$ cat src/rtl/uart_pkg.sv
// ---------------------------------------------------------------------------
// uart_pkg
// Shared UART definitions: the transmitter state type, the parity-mode
// encodings and a parity helper.
// ---------------------------------------------------------------------------
package uart_pkg;

   typedef enum logic [2:0] {
      S_IDLE   = 3'd0,
      S_START  = 3'd1,
      S_DATA   = 3'd2,
      S_PARITY = 3'd3,
      S_STOP   = 3'd4
   } uart_tx_state_t;

   localparam int PARITY_NONE = 0;
   localparam int PARITY_EVEN = 1;
   localparam int PARITY_ODD  = 2;

   // Parity bit that makes the ones-count over data+parity even (EVEN) or
   // odd (ODD). Unused character bits must be zero.
   function automatic logic parity_bit(input logic [8:0] bits, input int mode);
      logic w_xor;
      w_xor = ^bits;
      return (mode == PARITY_ODD) ? ~w_xor : w_xor;
   endfunction

endpackage

$ cat src/rtl/uart_tx_fifo.sv
// ---------------------------------------------------------------------------
// uart_tx_fifo
// Character buffer placed in front of the UART serialiser. Pointers wrap
// modulo DEPTH (a power of two); a push while full is accepted when a pop
// happens in the same cycle. Flags are registered.
//
// Ports
//   clock    rising-edge clock
//   reset    synchronous, active-high reset (empties the buffer)
//   i_push   write i_data this cycle
//   i_data   character to store
//   i_pop    consume the oldest character this cycle
//   o_data   oldest stored character (valid while !o_empty)
//   o_full   all DEPTH entries occupied
//   o_empty  no entries occupied
// ---------------------------------------------------------------------------
module uart_tx_fifo #(
   parameter int WIDTH = 8,
   parameter int DEPTH = 4
) (
   input  logic             clock,
   input  logic             reset,
   input  logic             i_push,
   input  logic [WIDTH-1:0] i_data,
   input  logic             i_pop,
   output logic [WIDTH-1:0] o_data,
   output logic             o_full,
   output logic             o_empty
);

   localparam int PTR_W = (DEPTH > 1) ? $clog2(DEPTH) : 1;
   localparam int CNT_W = PTR_W + 1;
   localparam logic [CNT_W-1:0] FULL_COUNT = CNT_W'(DEPTH);

   logic [WIDTH-1:0] r_mem [DEPTH];
   logic [PTR_W-1:0] r_wr_ptr;
   logic [PTR_W-1:0] r_rd_ptr;
   logic [CNT_W-1:0] r_count;
   logic             r_full;
   logic             r_empty;

   logic             w_push_ok;
   logic             w_pop_ok;
   logic [CNT_W-1:0] w_count_next;

   assign w_pop_ok  = i_pop && !r_empty;
   assign w_push_ok = i_push && (!r_full || w_pop_ok);

   always_comb begin
      // NOTE: assign a default first so every path drives the signal; a
      // missing branch would otherwise infer a latch.
      w_count_next = r_count;
      if (w_push_ok && !w_pop_ok)
         w_count_next = r_count + CNT_W'(1);
      else if (!w_push_ok && w_pop_ok)
         w_count_next = r_count - CNT_W'(1);
   end

   // NOTE: the storage array has no reset; occupancy is defined solely by
   // the pointers and count, which keeps the array mappable to plain RAM.
   always_ff @(posedge clock) begin
      if (w_push_ok)
         r_mem[r_wr_ptr] <= i_data;
   end

   // NOTE: sequential state uses non-blocking assignments so every flop
   // samples pre-edge values regardless of statement order.
   always_ff @(posedge clock) begin
      if (reset) begin
         r_wr_ptr <= '0;
         r_rd_ptr <= '0;
         r_count  <= '0;
         r_full   <= 1'b0;
         r_empty  <= 1'b1;
      end else begin
         if (w_push_ok)
            r_wr_ptr <= r_wr_ptr + PTR_W'(1);
         if (w_pop_ok)
            r_rd_ptr <= r_rd_ptr + PTR_W'(1);
         r_count <= w_count_next;
         r_full  <= (w_count_next == FULL_COUNT);
         r_empty <= (w_count_next == '0);
      end
   end

   assign o_data  = r_mem[r_rd_ptr];
   assign o_full  = r_full;
   assign o_empty = r_empty;

endmodule

$ cat src/rtl/uart_tx_cfg.sv
// ---------------------------------------------------------------------------
// uart_tx_cfg
// Configurable UART transmitter: start bit, DATA_BITS data bits LSB first,
// optional parity, STOP_BITS stop bits. Each bit lasts
// CLKS_PER_BIT = CLOCK_RATE_HZ / BAUD_RATE clocks.
//
// Build option: define UART_TX_FIFO_EN to place a FIFO_DEPTH-entry buffer
// (uart_tx_fifo) in front of the serialiser; ready then means "not full".
// Without it, ready is high only in IDLE and in the final cycle of the last
// stop bit, so a held valid produces gap-free back-to-back frames.
//
// Ports
//   clock  rising-edge clock
//   reset  synchronous, active-high; aborts any frame in progress
//   valid  upstream character available
//   ready  block accepts a character this cycle
//   data   character, captured on the valid && ready edge
//   tx     serial line, idle high
//   busy   frame on the line or character buffered
// ---------------------------------------------------------------------------
module uart_tx_cfg
   import uart_pkg::*;
#(
   parameter int CLOCK_RATE_HZ = 100_000_000,
   parameter int BAUD_RATE     = 9_600,
   parameter int DATA_BITS     = 8,
   parameter int PARITY        = 0,
   parameter int STOP_BITS     = 1,
   parameter int FIFO_DEPTH    = 4
) (
   input  logic                 clock,
   input  logic                 reset,
   input  logic                 valid,
   output logic                 ready,
   input  logic [DATA_BITS-1:0] data,
   output logic                 tx,
   output logic                 busy
);

   localparam int CLKS_PER_BIT = CLOCK_RATE_HZ / BAUD_RATE;
   localparam int CNT_W        = (CLKS_PER_BIT > 1) ? $clog2(CLKS_PER_BIT) : 1;
   localparam logic [CNT_W-1:0] LAST_CNT     = CNT_W'(CLKS_PER_BIT - 1);
   localparam logic [CNT_W-1:0] PRE_LAST_CNT = CNT_W'(CLKS_PER_BIT - 2);
   localparam logic [3:0]       LAST_DATA    = 4'(DATA_BITS - 1);
   localparam logic [3:0]       LAST_STOP    = 4'(STOP_BITS - 1);

   // Elaboration-time parameter checks.
   if (DATA_BITS < 5 || DATA_BITS > 9) begin : g_bad_data_bits
      $error("uart_tx_cfg: DATA_BITS must be in 5..9");
   end
   if (STOP_BITS != 1 && STOP_BITS != 2) begin : g_bad_stop_bits
      $error("uart_tx_cfg: STOP_BITS must be 1 or 2");
   end
   if (PARITY < 0 || PARITY > 2) begin : g_bad_parity
      $error("uart_tx_cfg: PARITY must be 0, 1 or 2");
   end
   if (CLKS_PER_BIT < 2) begin : g_bad_rate
      $error("uart_tx_cfg: CLOCK_RATE_HZ / BAUD_RATE must be at least 2");
   end
   if (FIFO_DEPTH < 2 || (FIFO_DEPTH & (FIFO_DEPTH - 1)) != 0) begin : g_bad_depth
      $error("uart_tx_cfg: FIFO_DEPTH must be a power of two >= 2");
   end

   uart_tx_state_t       r_state;
   logic [CNT_W-1:0]     r_clk_cnt;
   logic [3:0]           r_bit_cnt;
   logic [DATA_BITS-1:0] r_shift;
   logic                 r_parity;
   logic                 r_tx;
   logic                 r_busy;
   // High exactly when the serialiser can load a character at the next edge:
   // in IDLE and in the final cycle of the last stop bit.
   logic                 r_ser_ready;

   logic                 w_bit_end;
   logic                 w_take;
   logic [DATA_BITS-1:0] w_char;

   assign w_bit_end = (r_clk_cnt == LAST_CNT);

`ifdef UART_TX_FIFO_EN
   logic                 w_fifo_full;
   logic                 w_fifo_empty;
   logic [DATA_BITS-1:0] w_fifo_data;
   logic                 w_push;
   logic                 r_run;

   assign w_push = valid && ready;

   uart_tx_fifo #(
      .WIDTH (DATA_BITS),
      .DEPTH (FIFO_DEPTH)
   ) u_fifo (
      .clock   (clock),
      .reset   (reset),
      .i_push  (w_push),
      .i_data  (data),
      .i_pop   (w_take),
      .o_data  (w_fifo_data),
      .o_full  (w_fifo_full),
      .o_empty (w_fifo_empty)
   );

   // Holds ready low while reset is applied even though the FIFO is empty.
   always_ff @(posedge clock) begin
      if (reset) r_run <= 1'b0;
      else       r_run <= 1'b1;
   end

   assign w_take = r_ser_ready && !w_fifo_empty;
   assign w_char = w_fifo_data;
   assign ready  = r_run && !w_fifo_full;
   assign busy   = r_busy || !w_fifo_empty;
`else
   assign w_take = valid && r_ser_ready;
   assign w_char = data;
   assign ready  = r_ser_ready;
   assign busy   = r_busy;
`endif

   always_ff @(posedge clock) begin
      if (reset) begin
         r_state     <= S_IDLE;
         r_clk_cnt   <= '0;
         r_bit_cnt   <= '0;
         r_shift     <= '0;
         r_parity    <= 1'b0;
         r_tx        <= 1'b1;
         r_busy      <= 1'b0;
         r_ser_ready <= 1'b0;
      end else begin
         case (r_state)
            S_IDLE: begin
               r_tx <= 1'b1;
               if (w_take) begin
                  r_state     <= S_START;
                  r_shift     <= w_char;
                  r_parity    <= parity_bit(9'(w_char), PARITY);
                  r_clk_cnt   <= '0;
                  r_tx        <= 1'b0;
                  r_busy      <= 1'b1;
                  r_ser_ready <= 1'b0;
               end else begin
                  r_busy      <= 1'b0;
                  r_ser_ready <= 1'b1;
               end
            end

            S_START: begin
               if (w_bit_end) begin
                  r_state   <= S_DATA;
                  r_clk_cnt <= '0;
                  r_bit_cnt <= '0;
                  r_tx      <= r_shift[0];
               end else begin
                  r_clk_cnt <= r_clk_cnt + CNT_W'(1);
               end
            end

            S_DATA: begin
               if (w_bit_end) begin
                  r_clk_cnt <= '0;
                  if (r_bit_cnt == LAST_DATA) begin
                     r_bit_cnt <= '0;
                     if (PARITY != PARITY_NONE) begin
                        r_state <= S_PARITY;
                        r_tx    <= r_parity;
                     end else begin
                        r_state <= S_STOP;
                        r_tx    <= 1'b1;
                     end
                  end else begin
                     // Next bit is shift[1] before the shift takes effect.
                     r_bit_cnt <= r_bit_cnt + 4'(1);
                     r_shift   <= r_shift >> 1;
                     r_tx      <= r_shift[1];
                  end
               end else begin
                  r_clk_cnt <= r_clk_cnt + CNT_W'(1);
               end
            end

            S_PARITY: begin
               if (w_bit_end) begin
                  r_state   <= S_STOP;
                  r_clk_cnt <= '0;
                  r_bit_cnt <= '0;
                  r_tx      <= 1'b1;
               end else begin
                  r_clk_cnt <= r_clk_cnt + CNT_W'(1);
               end
            end

            S_STOP: begin
               if (w_bit_end) begin
                  r_clk_cnt <= '0;
                  if (r_bit_cnt == LAST_STOP) begin
                     r_bit_cnt <= '0;
                     if (w_take) begin
                        // Next character waiting: start bit follows directly.
                        r_state     <= S_START;
                        r_shift     <= w_char;
                        r_parity    <= parity_bit(9'(w_char), PARITY);
                        r_tx        <= 1'b0;
                        r_ser_ready <= 1'b0;
                     end else begin
                        r_state <= S_IDLE;
                        r_tx    <= 1'b1;
                        r_busy  <= 1'b0;
                     end
                  end else begin
                     r_bit_cnt <= r_bit_cnt + 4'(1);
                  end
               end else begin
                  r_clk_cnt <= r_clk_cnt + CNT_W'(1);
                  // Raise ready for the final cycle of the last stop bit.
                  if (r_bit_cnt == LAST_STOP && r_clk_cnt == PRE_LAST_CNT)
                     r_ser_ready <= 1'b1;
               end
            end

            default: begin
               r_state <= S_IDLE;
               r_tx    <= 1'b1;
            end
         endcase
      end
   end

   assign tx = r_tx;

endmodule

$ cat config.mk
export PLATFORM = asap7
export DESIGN_NAME = uart_tx_cfg
export DESIGN_NICKNAME = d
export VERILOG_FILES = /design/src/rtl/uart_pkg.sv /design/src/rtl/uart_tx_fifo.sv /design/src/rtl/uart_tx_cfg.sv
export SDC_FILE = /design/constraint.sdc
export NUM_CORES = 1
export LEC_CHECK = 0
export BUFFER_PORTS_ARGS = -buffer_cell BUFx2_ASAP7_75t_R
export CORE_MARGIN = 0.5
export CORE_UTILIZATION = 50
export CORNER = TC
export CTS_CLUSTER_DIAMETER = 8
export CTS_CLUSTER_SIZE = 40
export DETAILED_ROUTE_END_ITERATION = 7
export GPL_ROUTABILITY_DRIVEN = 0
export PLACE_DENSITY = 0.7
export REMOVE_ABC_BUFFERS = 1
export SYNTH_ARGS = -nofsm -noshare
export SYNTH_HDL_FRONTEND = slang
export SYNTH_SLANG_ARGS = --single-unit
$ cat constraint.sdc
# times in ps, capacitances in fF
create_clock -name clock -period 450 [get_ports clock]
set_clock_uncertainty 5 [all_clocks]
set_input_delay 67.5 -clock clock [delete_from_list [all_inputs] [get_ports clock]]
set_output_delay 67.5 -clock clock [all_outputs]
set_load 5 [all_outputs]
==> out/metrics.csv <==
stage;metric;value;unit
grt;grt_usage;8.76;%
worst_hold_path;holdPathStages;2;
clocking;cts.clk_slew.worst_paths;33;ps
synth;yosysWarnings;1;
floorplan;core;53.9;µm²
clocking;numCtsBuffers;5;
clocking;cts_buffer_depth;2;
route;m4_length;19;µm
outcome;status;finished, final reports clean;
placement;hpwl;326;µm
route;ant_nets;0;
power;leakagePower;25.8;nW
grt;grt_pass1_vias;1841;
job;drv_cap;0;
placement;io_buffers;13;
critical_path;rr_endpoint;r_state[1]$_SDFFE_PP0P_;
sta;whs;46.7;ps
synth;synth.cell_area;27.7;µm²
critical_path;worst_setup_path_end_kind;flop;
synth;synthArstFlopShare;0;%
synth;synthTopCellsByArea;DFFHQNx1 (34%), NAND2x1 (5.0%), OAI21x1 (5.0%), AOI211x1 (4.4%), OR3x1 (4.4%);
worst_hold_path;hold_class;in2reg;
sta;timing.final.crit_share;77.8;%
route;viasPerCell;6.82;
floorplan;fp.dieH;8.45;µm
floorplan;die_w;8.45;µm
power;pwr_density_cell;6540;nW/µm²
layout;final_nets;236;
synth;ys_types;30;
sta;period_minus_slack;350;ps
clocking;htree_levels;2;
critical_path;ff2ff_path_depth;5;
floorplan;io_pins;14;
critical_path;path_class;reg2reg;
sta;max_slew_margin;64.3;%
critical_path;cp_max_fo;9;
grt;grt_first_pass_wirelength;771;µm
sta;slew_violations;0;
power;total_power;0.196;mW
synth;synthCells;217;
sta;tns;0;ps
synth;ys_ff_latch;32;
sta;rsz0062_at_grt;false;
route;drt-initial-drc-count;52;
clocking;insertion_delay;52;ps
route;wire_per_inst;1.63;µm
worst_hold_path;holdPathEnd;busy$_SDFFE_PP0P_;
clocking;clock-sinks;32;
synth;synth-seq-area-share;33.6;%
critical_path;worst_r2r_startpoint;r_clk_cnt[2]$_SDFFE_PP0P_;
layout;diodes;0;
route;num_vias;1910;
critical_path;cp-start-kind;flop;
layout;drive_gt1_share;29.2;%
synth;synth_area_leader_cell;DFFHQNx1;
route;wl_m2;186;µm
route;wl_m3;241;µm
route;drc;0;
clocking;hold_buffers;0;
synth;yosys_most_used_dff;DFFHQNx1;
floorplan;dieArea;71.4;µm²
worst_hold_path;worst_hold_startpoint;reset;
floorplan;floorplan.initialDensity;51.4;%
clocking;cts_tree;built;
layout;final_util;55.6;%
sta;hold_viol;0;
clocking;cts_resized;0;
grt;grt_overflow;0;
critical_path;crit_arrival;383;ps
synth;synth_area_per_cell;0.128;µm²
layout;areaGrowthSynthToFinish;8.04;%
sta;worst-slew-pin-transition;114;ps
critical_path;worst_ep_required_time;483;ps
sta;max_freq;2860;MHz
floorplan;row_count;27;
clocking;post-cts-setup-buffers;0;
clocking;root_buffer;BUFx2;
critical_path;r2r_slack;100;ps
route;routed_wl;456;µm
sta;setup_viol;0;
grt;grt_max_degree;19;
route;first_pass_iters;2;
synth;synth_top_cell_area_share;33.6;%
power;irDropWorstVdd;1.85;mV
[cell families after synthesis]
| kind of cell | synth area share (%) |
|---|---|
| compound gates | 24.6 |
| flops | 33.6 |
| xor+xnor | 3.47 |
| buf+inv | 6.94 |
| simple gates | 31.3 |
[worst max-delay path by stage]
| stage | startpoint | end | slack, ps |
|---|---|---|---|
| after floorplan | r_clk_cnt[2]$_SDFFE_PP0P_ | r_state[2]$_SDFFE_PP0P_ | 122 |
| after global placement | r_clk_cnt[2]$_SDFFE_PP0P_ | r_state[2]$_SDFFE_PP0P_ | 109 |
| after detailed placement | r_clk_cnt[2]$_SDFFE_PP0P_ | r_state[2]$_SDFFE_PP0P_ | 107 |
| after CTS | r_clk_cnt[2]$_SDFFE_PP0P_ | r_state[1]$_SDFFE_PP0P_ | 103 |
| after global routing | r_clk_cnt[2]$_SDFFE_PP0P_ | r_state[1]$_SDFFE_PP0P_ | 92 |
| final | r_clk_cnt[2]$_SDFFE_PP0P_ | r_state[1]$_SDFFE_PP0P_ | 100 |
[cells in the mapped netlist (all sizes together), types with 8 or more instances]
library cell	n
DFFHQN	32
OR2	12
AO21	9
INV	19
OAI21	12
AND5	8
NAND2	16
AND2	10
OR3	14
AND3	8
AOI21	9
BUF	13
[area by class of cell]
type                    instances  area (µm²)
fillers                       296        24.0
multi-input cells             153        16.5
clock inverters                 1      0.0729
clock buffers                   7       0.642
repair buffers                 14        1.04
well taps                      54        1.57
inverters                      19       0.831
flip-flops and latches         32        9.33
[critical path: stages, from the launching register on]
cell,delay [ps]
DFFHQNx1,70
OR4x1,51
OR5x1,78
OA33x2,64
OR5x1,55
OAI21x1,10
[layer usage]
layer	global-route usage [%]	share of wire, %	vias up
M1	-	-	801
M2	18.9	41	1030
M3	18.3	53	65
M4	2.53	4.2	14
M5	2.71	1.8	0
M6	0	0	0
M7	0	0	-
[stage by stage]
stage | cells | cell area (µm²) | setup slack, ps
after detailed placement | 272 | 29.3 | 107
after CTS | 280 | 30.0 | 103
after global placement | 272 | 29.3 | 109
after global routing | 280 | 30.0 | 92.0
final | 280 | 30.0 | 100
after floorplan | 204 | 26.7 | 122
[power breakdown]
group | switching, mW | total (mW) | internal, mW | leakage (nW)
registers | 0.00487 | 0.0976 | 0.0928 | 7.07
clock network | 0.0298 | 0.0534 | 0.0236 | 0.793
logic | 0.0261 | 0.0449 | 0.0188 | 18.0
total | 0.0608 | 0.196 | 0.135 | 25.8
[flip-flops by register name, summed over array words and instances, names as in the netlist]
register   count
r_bit_cnt      4
r_state        3
r_shift        8
r_clk_cnt     14
tx             1
busy           1
ready          1
[cells in the final DEF, fill, tap and decap left out, types with 4 or more instances in the layout]
master,synthesis,final
NOR2x1,5,5
NAND2x1,16,16
XNOR2x2,4,4
AOI21x1,9,9
OR3x1,14,14
OA21x2,6,6
BUFx2,11,19
OR5x1,7,7
AND3x1,8,8
AND2x2,10,10
DFFHQNx1,32,32
INVx1,19,19
AOI211x1,7,7
AND5x1,8,8
OR2x2,12,12
OA211x2,5,5
OR4x1,6,6
OAI21x1,12,12
AO21x1,9,9
No activity file was read; power rests on OpenSTA's default activity.
